--- config.mk ---
export PLATFORM = ihp-sg13g2
export DESIGN_NAME = gain_sample_mixer
export DESIGN_NICKNAME = d
export VERILOG_FILES = /design/src/rtl/gain_sample_mixer.sv
export SDC_FILE = /design/constraint.sdc
export NUM_CORES = 1
export LEC_CHECK = 0
export ABC_AREA = 1
export BUFFER_PORTS_ARGS = -buffer_cell sg13g2_buf_2
export CORE_MARGIN = 24
export CORE_UTILIZATION = 45
export DETAILED_ROUTE_END_ITERATION = 7
export PLACE_DENSITY_LB_ADDON = 0.3
export SLEW_MARGIN = 10
export SYNTH_ARGS = -nofsm -noshare
export SYNTH_HDL_FRONTEND = slang
export SYNTH_SLANG_ARGS = --single-unit
--- constraint.sdc ---
create_clock -name clk -period 3.86 [get_ports clk]
set_input_delay 0.965 -clock clk [delete_from_list [all_inputs] [get_ports clk]]
set_output_delay 0.965 -clock clk [all_outputs]
set_load 0.01 [all_outputs]
--- src/rtl/gain_sample_mixer.sv ---
`default_nettype none
// ============================================================================
// Module  : gain_sample_mixer
// Brief   : Time-multiplexed per-frame instrument mixer with gain, mute,
//           guard-bit accumulation and saturated output.
// Revision: 1.0 - initial release
// ============================================================================
module gain_sample_mixer #(
  parameter int INSTRUMENT_COUNT = 8,
  parameter int SAMPLE_WIDTH     = 16,
  parameter int GAIN_WIDTH       = 8,
  parameter int SAMPLE_PERIOD    = 2272
) (
  input  logic                                         clk,
  input  logic                                         rst,
  input  logic [INSTRUMENT_COUNT-1:0][SAMPLE_WIDTH-1:0] din,
  input  logic [INSTRUMENT_COUNT-1:0]                   din_valid,
  output logic [INSTRUMENT_COUNT-1:0]                   din_ready,
  input  logic [INSTRUMENT_COUNT-1:0][GAIN_WIDTH-1:0]   gain,
  input  logic [INSTRUMENT_COUNT-1:0]                   mute,
  output logic [SAMPLE_WIDTH-1:0]                       dout,
  output logic                                         dout_valid,
  output logic                                         clip
);

  localparam int CNT_W  = $clog2(SAMPLE_PERIOD);
  localparam int SCAN_W = $clog2(INSTRUMENT_COUNT);
  localparam int PROD_W = SAMPLE_WIDTH + GAIN_WIDTH + 1;
  localparam int TERM_W = SAMPLE_WIDTH + 2;
  localparam int ACC_W  = SAMPLE_WIDTH + $clog2(INSTRUMENT_COUNT) + 2;

  localparam logic [CNT_W-1:0]        c_cnt_last    = CNT_W'(SAMPLE_PERIOD - 1);
  localparam logic [CNT_W-1:0]        c_cnt_win_end = CNT_W'(SAMPLE_PERIOD - 3);
  localparam logic [SCAN_W-1:0]       c_scan_last   = SCAN_W'(INSTRUMENT_COUNT - 1);
  localparam logic signed [ACC_W-1:0] c_sat_max =
    {{(ACC_W-SAMPLE_WIDTH+1){1'b0}}, {(SAMPLE_WIDTH-1){1'b1}}};
  localparam logic signed [ACC_W-1:0] c_sat_min =
    {{(ACC_W-SAMPLE_WIDTH+1){1'b1}}, {(SAMPLE_WIDTH-1){1'b0}}};

  logic [CNT_W-1:0]            frame_cnt_q, frame_cnt_d;
  logic [SCAN_W-1:0]           scan_q, scan_d;
  logic [INSTRUMENT_COUNT-1:0] consumed_q, consumed_d;
  logic                        p1_valid_q, p1_valid_d;
  logic signed [TERM_W-1:0]    p1_q, p1_d;
  logic signed [ACC_W-1:0]     acc_q, acc_d;
  logic [SAMPLE_WIDTH-1:0]     dout_q, dout_d;
  logic                        dout_valid_q, dout_valid_d;
  logic                        clip_q, clip_d;

  logic                        frame_end;
  logic                        in_window;
  logic [INSTRUMENT_COUNT-1:0] hs;
  logic signed [PROD_W-1:0]    prod;
  logic signed [ACC_W-1:0]     term_ext;
  logic                        sat_hi;
  logic                        sat_lo;
  logic [SAMPLE_WIDTH-1:0]     sat_val;

  assign frame_end = (frame_cnt_q == c_cnt_last);
  // Window closes two clocks early so the two-stage pipeline drains before the frame-end clear.
  assign in_window = (frame_cnt_q <= c_cnt_win_end);

  for (genvar i = 0; i < INSTRUMENT_COUNT; i++) begin : g_ready
    assign din_ready[i] = (scan_q == SCAN_W'(i)) & ~consumed_q[i] & ~mute[i] & in_window & ~rst;
  end

  assign hs       = din_valid & din_ready;
  assign prod     = PROD_W'($signed(din[scan_q])) * PROD_W'($signed({1'b0, gain[scan_q]}));
  assign term_ext = ACC_W'(p1_q);

  assign sat_hi  = (acc_q > c_sat_max);
  assign sat_lo  = (acc_q < c_sat_min);
  assign sat_val = sat_hi ? {1'b0, {(SAMPLE_WIDTH-1){1'b1}}} :
                   sat_lo ? {1'b1, {(SAMPLE_WIDTH-1){1'b0}}} :
                            acc_q[SAMPLE_WIDTH-1:0];

  always_comb begin
    frame_cnt_d  = frame_end ? '0 : frame_cnt_q + 1'b1;
    scan_d       = (scan_q == c_scan_last) ? '0 : scan_q + 1'b1;
    consumed_d   = frame_end ? '0 : (consumed_q | hs);
    p1_valid_d   = |hs;
    // Arithmetic shift gives floor rounding toward minus infinity.
    p1_d         = TERM_W'(prod >>> (GAIN_WIDTH - 1));
    acc_d        = acc_q;
    if (frame_end) begin
      acc_d = '0;
    end else if (p1_valid_q) begin
      acc_d = acc_q + term_ext;
    end
    dout_d       = frame_end ? sat_val : dout_q;
    dout_valid_d = frame_end;
    clip_d       = frame_end & (sat_hi | sat_lo);
  end

  always_ff @(posedge clk) begin
    if (rst) begin
      frame_cnt_q  <= '0;
      scan_q       <= '0;
      consumed_q   <= '0;
      p1_valid_q   <= 1'b0;
      p1_q         <= '0;
      acc_q        <= '0;
      dout_q       <= '0;
      dout_valid_q <= 1'b0;
      clip_q       <= 1'b0;
    end else begin
      frame_cnt_q  <= frame_cnt_d;
      scan_q       <= scan_d;
      consumed_q   <= consumed_d;
      p1_valid_q   <= p1_valid_d;
      p1_q         <= p1_d;
      acc_q        <= acc_d;
      dout_q       <= dout_d;
      dout_valid_q <= dout_valid_d;
      clip_q       <= clip_d;
    end
  end

  assign dout       = dout_q;
  assign dout_valid = dout_valid_q;
  assign clip       = clip_q;

endmodule
`default_nettype wire
==> flow_metrics.tcl, run 1 <==
set metrics [dict create \
    status "complete, but fails checks" \
    violations "fanout limit" \
    cts.sinks 80 \
    hp-class "reg -> reg" \
    setup_violations 0 \
    numCtsBuffers 17 \
    drc_errors 0 \
    max_stage_delay_ns 0.20 \
    gr-usage-metal3_pct 14.1 \
    worst_hold_slack_ns 0.274 \
    critPathSlowestCell "xor2_1" \
    n_antenna_cell 0 \
    worstSetupPathType "in -> reg" \
    drtIter0Drc 827 \
    hold_depth 1 \
    ir_worst_vdd_mv 11.9 \
    portBuffers 235 \
    clockBufferDepth 2 \
    yosysSeqAreaShare_pct 19.5 \
    layout.nets 2382 \
    r2r_cells 32 \
    place.gp.congestion 0.586 \
    worstPathArrival_ns 3.80 \
    num_tap_cells 0 \
    first_pass_iters 7 \
    path_clk_slew_ns 0.03 \
    ios 236 \
    drv_fanout 1 \
    finalWirelength_um 50200 \
    crit_fanout 7 \
    avgViaCountPerCell 5.65 \
    fmax_mhz 276 \
    grt_max_degree 17 \
    grt_pass1_vias 11600 \
    postRouteAntennaNets 0 \
    metal2_usage_pct 24.4 \
    critPathCaptureType "register" \
    worst_pin_slew_ns 0.414 \
    fin_skew_ns 0.00611 \
    synth.top_cell.area_share_pct 19.5 \
    clkLatencyLatePin_ns 0.29 \
    dieArea_mm2 0.0673 \
    cts-hold-fix-buffers 0 \
    required_ns 4.04 \
    overflow 0 \
    area_growth_pct 16.0 \
    yosysUniqueCellTypes 36 \
    drv_slew 0 \
    p_leak_nw 1380 \
    top_usage_layer "Metal2" \
    cap_viol_max_count 0 \
    grt_pass1_wl_um 75500 \
    fp.dieW_um 259 \
    p_total_mw 6.52 \
    yosysTopAreaCell "dfrbpq_1" \
    final_cells 2170 \
    powerDensity_mw_per_mm2 280 \
    finalHoldViolCount 0 \
    place_hpwl_um 43000 \
    synthesis.instances 1780 \
    synth_top_flop_cell "dfrbpq_1" \
    final_cell_area_mm2 0.0233 \
    cts_tree "built" \
    ys_warn_count 1 \
    fill_cells 2711 \
    h-tree-depth 4 \
    grt_usage_pct 9.41 \
    antenna_found_initial 0 \
    drive_above_1_share_pct 19.0 \
    syn_area_mm2 0.0201 \
    startpoint_type "input port" \
    ys_ff_latch 80 \
    avgSynthCellArea_um2 11.3 \
    initial_core_util_pct 45.8 \
    wl_per_cell_um 23.2 \
    die_h_um 259 \
    post_dp_cell_area_mm2 0.0222 \
    core_region_area_mm2 0.0439 \
    min_period_ns 3.62 \
    root_buffer "buf_8" \
    ys_top_cells_by_area "dfrbpq_1 (19%), nand2_1 (13%), xor2_1 (8.7%), nor2_1 (6.4%), nand3_1 (6.1%)" \
    place_inst 2123 \
    utilization_pct 53.1 \
    num_vias 12300 \
    grtUsagemetal4_pct 0.196 \
    slew_headroom_pct 83.5 \
    rows 55 \
    crit_path_frequent_cell "nand2_2" \
    min_period_over_period_pct 93.8 \
]
placed cells by master (no fill, tap or decap), types with 8 or more instances in the layout:
| cell type | Yosys | routed |
|---|---|---|
| xor2_1 | 121 | 121 |
| a21oi_2 | 8 | 9 |
| nand2_2 | 65 | 70 |
| nand2_1 | 371 | 366 |
| nor2_1 | 178 | 174 |
| a22oi_1 | 17 | 17 |
| inv_2 | 9 | 9 |
| nor3_1 | 27 | 27 |
| nor2b_1 | 72 | 71 |
| tiehi | 1 | 80 |
| or2_1 | 8 | 8 |
| buf_16 | 8 | 16 |
| nand2b_1 | 38 | 38 |
| o21ai_1 | 96 | 96 |
| xnor2_1 | 71 | 71 |
| nor4_1 | 8 | 8 |
| buf_2 | 9 | 252 |
| a21o_1 | 48 | 48 |
| dfrbpq_1 | 80 | 78 |
| and2_1 | 36 | 36 |
| nor2_2 | 20 | 24 |
| inv_1 | 146 | 146 |
| buf_1 | 29 | 118 |
| nand3_1 | 136 | 136 |
| a21oi_1 | 101 | 100 |
area by class of cell:
cell class / instances / area, µm² / area share, %
clock buffer: 17 / 749 / 3.21
timing repair buffer: 381 / 3340 / 14.3
tie: 80 / 581 / 2.49
multi-input combinational: 1449 / 13800 / 59.0
sequential: 80 / 3920 / 16.8
inverter: 163 / 962 / 4.12
critical path, delay by kind of cell:
kind,cells,cell delay [ns]
buffers and inverters,2,0.08
xor gates and xnor gates,6,1.06
AOI/OAI and AO/OA,2,0.32
and+or+nand+nor,18,1.36
cells by family after synthesis:
logic type	count (synthesis)	synth area share, %
compound gates	277	13.9
xor+xnor	192	13.9
other cells	1	0.0361
flops	80	19.5
simple gates	980	40.5
buf+inv	250	12.2
worst paths after layout:
kind	slack, ns	startpoint	end
setup / recovery	0.24	din[55]	p1_q[15]
hold / removal	0.27	frame_cnt_q[0]	frame_cnt_q[0]
setup reg to reg	0.32	scan_q[1]	p1_q[15]
hold reg to reg	0.27	frame_cnt_q[0]	frame_cnt_q[0]
what timing repair did:
item / in CTS / in global routing
setup endpoints to repair: 0 / 8
setup buffers: 0 / 30
resized for setup: 0 / 21
cell usage after synthesis, drive strengths merged (48+ instances only):
library cell    n
nor2b          78
dfrbpq         80
a21oi         109
buf            87
nor2          198
xnor2          71
inv           163
o21ai          96
a21o           48
xor2          121
nand2         436
nand3         136
report_power, final:
group          internal [mW]  total (mW)  switching [mW]
clock                  0.619       0.883           0.263
combinational           1.87        4.27            2.40
sequential              1.32        1.37          0.0454
total                   3.81        6.52            2.71
routing by layer:
layer / vias to the layer above / wire length (µm)
Metal2: 5470 / 27100
Metal3: 370 / 20500
Metal4: 6 / 2540
Metal5: - / 48
Metal1: 6408 / -
state kept, by name, summed over array words and instances (netlist names):
name         flops
p1_valid_q       1
frame_cnt_q     12
dout_valid       1
scan_q           3
dout            16
clip             1
consumed_q       8
acc_q           21
p1_q            17
through the flow:
stage	worst slack, ns	TNS (ns)
final	0.241	0
after global routing	-0.0407	-0.0901
after CTS	0.0388	0
after detailed placement	-0.0708	-0.151
after global placement	-0.00324	-0.00324
after floorplan	0.334	0
Note: power is estimated with default switching activity, not from simulation.
==> run 2, diff against run 1 <==
Settings changed: BUFFER_PORTS_ARGS -buffer_cell sg13g2_buf_2 to default, DONT_BUFFER_PORTS from default to 1, PLACE_DENSITY from default to 0.59, PLACE_DENSITY_LB_ADDON 0.3 to default.
==> run 2 against run 1 <==
  * The run still ends with fanout limit unresolved
  * Hold slack improved by 0.0059 ns
  * Final area decreased by 9.5%
  * Sequential power about the same
  * Highest routed layer unchanged
  * Clock skew increased by 0.0058 ns
==> flow_metrics.tcl, run 2 (synthesis gave the netlist of run 1 again) <==
set metrics [dict create \
    worstSetupPathType "reg -> reg" \
    overflow 0 \
    portBuffers 0 \
    clockBufferDepth 2 \
    num_tap_cells 0 \
    fin_tns_setup_ns 0 \
    wl_metal4_um 1760 \
    h-tree-depth 4 \
    grt_max_degree 17 \
    drt-metal2-wl_um 25000 \
    ios 236 \
    place.gp.congestion 0.577 \
    drv_fanout 1 \
    drv_slew 0 \
    ir_worst_vdd_mv 29.8 \
    cts_tree "built" \
    finalWirelength_um 47000 \
    r2r_slack_ns 0.31 \
    crit_fanout 8 \
    die_h_um 259 \
    violations "fanout limit" \
    rows 55 \
    final_cell_mix "nand2_1 (369), nor2_1 (178), inv_1 (145), nand3_1 (136), xor2_1 (121)" \
    p_total_mw 6.41 \
    top_register "acc_q" \
    path_clk_slew_ns 0.03 \
    core_region_area_mm2 0.0439 \
    min-delay-start "frame_cnt_q[0]" \
    hp-class "reg -> reg" \
    cap_viol_max_count 0 \
    status "complete, but fails checks" \
    avgViaCountPerCell 5.80 \
    n_antenna_cell 0 \
    powerDensity_mw_per_mm2 304 \
    max_stage_delay_ns 0.25 \
    fmax_mhz 281 \
    p_leak_nw 1500 \
    area_growth_pct 4.95 \
    startpoint_type "register" \
    worstPathArrival_ns 3.72 \
    min_period_ns 3.55 \
    worst_pin_slew_ns 0.420 \
    antenna_found_initial 0 \
    dieArea_mm2 0.0673 \
    fin_skew_ns 0.0120 \
    critPathSlowestCell "dfrbpq_2" \
    fp.dieW_um 259 \
    r2r_cells 28 \
    required_ns 4.03 \
    grt_pass1_wl_um 71700 \
    metal3WireLength_um 20100 \
    postRouteAntennaNets 0 \
    largest_reg_flops 21 \
    initial_core_util_pct 45.8 \
    drive_above_1_share_pct 9.21 \
    num_vias 11100 \
    drtIter0Drc 601 \
    root_buffer "buf_8" \
    numCtsBuffers 17 \
    finalHoldViolCount 0 \
    drc_errors 0 \
    hold_depth 1 \
    cts-hold-fix-buffers 0 \
    min_delay_worst_endpoint "frame_cnt_q[0]" \
    setup_violations 0 \
    r2r_start "scan_q[0]" \
    critPathCaptureType "register" \
    cts.sinks 80 \
    grt_usage_pct 8.99 \
    layout_commonest_cell "nand2_1" \
    grt_pass1_vias 10900 \
    reg2reg_to "p1_q[12]" \
    wl_per_cell_um 24.4 \
    slew_headroom_pct 83.3 \
    clkLatencyLatePin_ns 0.30 \
    min_period_over_period_pct 92.1 \
    layout.nets 2134 \
    place_hpwl_um 40900 \
    first_pass_iters 5 \
]
run 2: worst max-delay path by stage:
stage,cells past startpoint,from,to
global placement,29,gain[0],p1_q[12]
CTS,29,scan_q[0],p1_q[12]
floorplan,27,gain[58],p1_q[12]
global route,38,scan_q[0],p1_q[15]
detailed placement,29,gain[16],p1_q[12]
finish,28,scan_q[0],p1_q[12]
run 2: where the power goes:
part / internal (mW) / switching [mW]
sequential: 1.32 / 0.0457
combinational: 1.83 / 2.33
clock: 0.619 / 0.258
run 2: worst max-delay path: cells and delay by family, from the launching register on:
kind / cells / cell delay, ns
AND/OR/NAND/NOR: 13 / 1.23
buffers and inverters: 3 / 0.34
AO/OA/AOI/OAI: 4 / 0.42
flip-flops: 1 / 0.25
XOR/XNOR: 8 / 1.21
run 2: repair_timing:
action,4_1_cts,5_1_grt
resized for setup,0,12
endpoints found under the setup margin,0,6
setup buffers,0,19
run 2: layer usage:
layer	global-route usage (%)	part of all wire (%)	vias up
Metal4	0.0379	3.8	2
Metal3	14.2	43	252
Metal5	0	0.057	-
Metal1	-	-	5909
Metal2	22.6	53	4986
run 2: cell type report:
class,instances,area [µm²]
Tie cell,80,581
Timing Repair Buffer,133,1150
Clock buffer,17,749
Sequential cell,80,3920
Multi-Input combinational cell,1449,13700
Fill cell,2829,22800
Inverter,163,963
run 2: stage by stage:
stage               setup WS [ns]  utilization (%)  cells  area (µm²)  hold slack [ns]
finish                      0.307             48.1   1922       21100            0.280
global route             -0.00296             48.1   1922       21100            0.291
CTS                         0.154             47.6   1903       20900            0.277
detailed placement        -0.0469             45.8   1886       20100            0.269
global placement         -0.00704             45.8   1886       20100            0.274
floorplan                   0.334                -   1859       20700            0.246
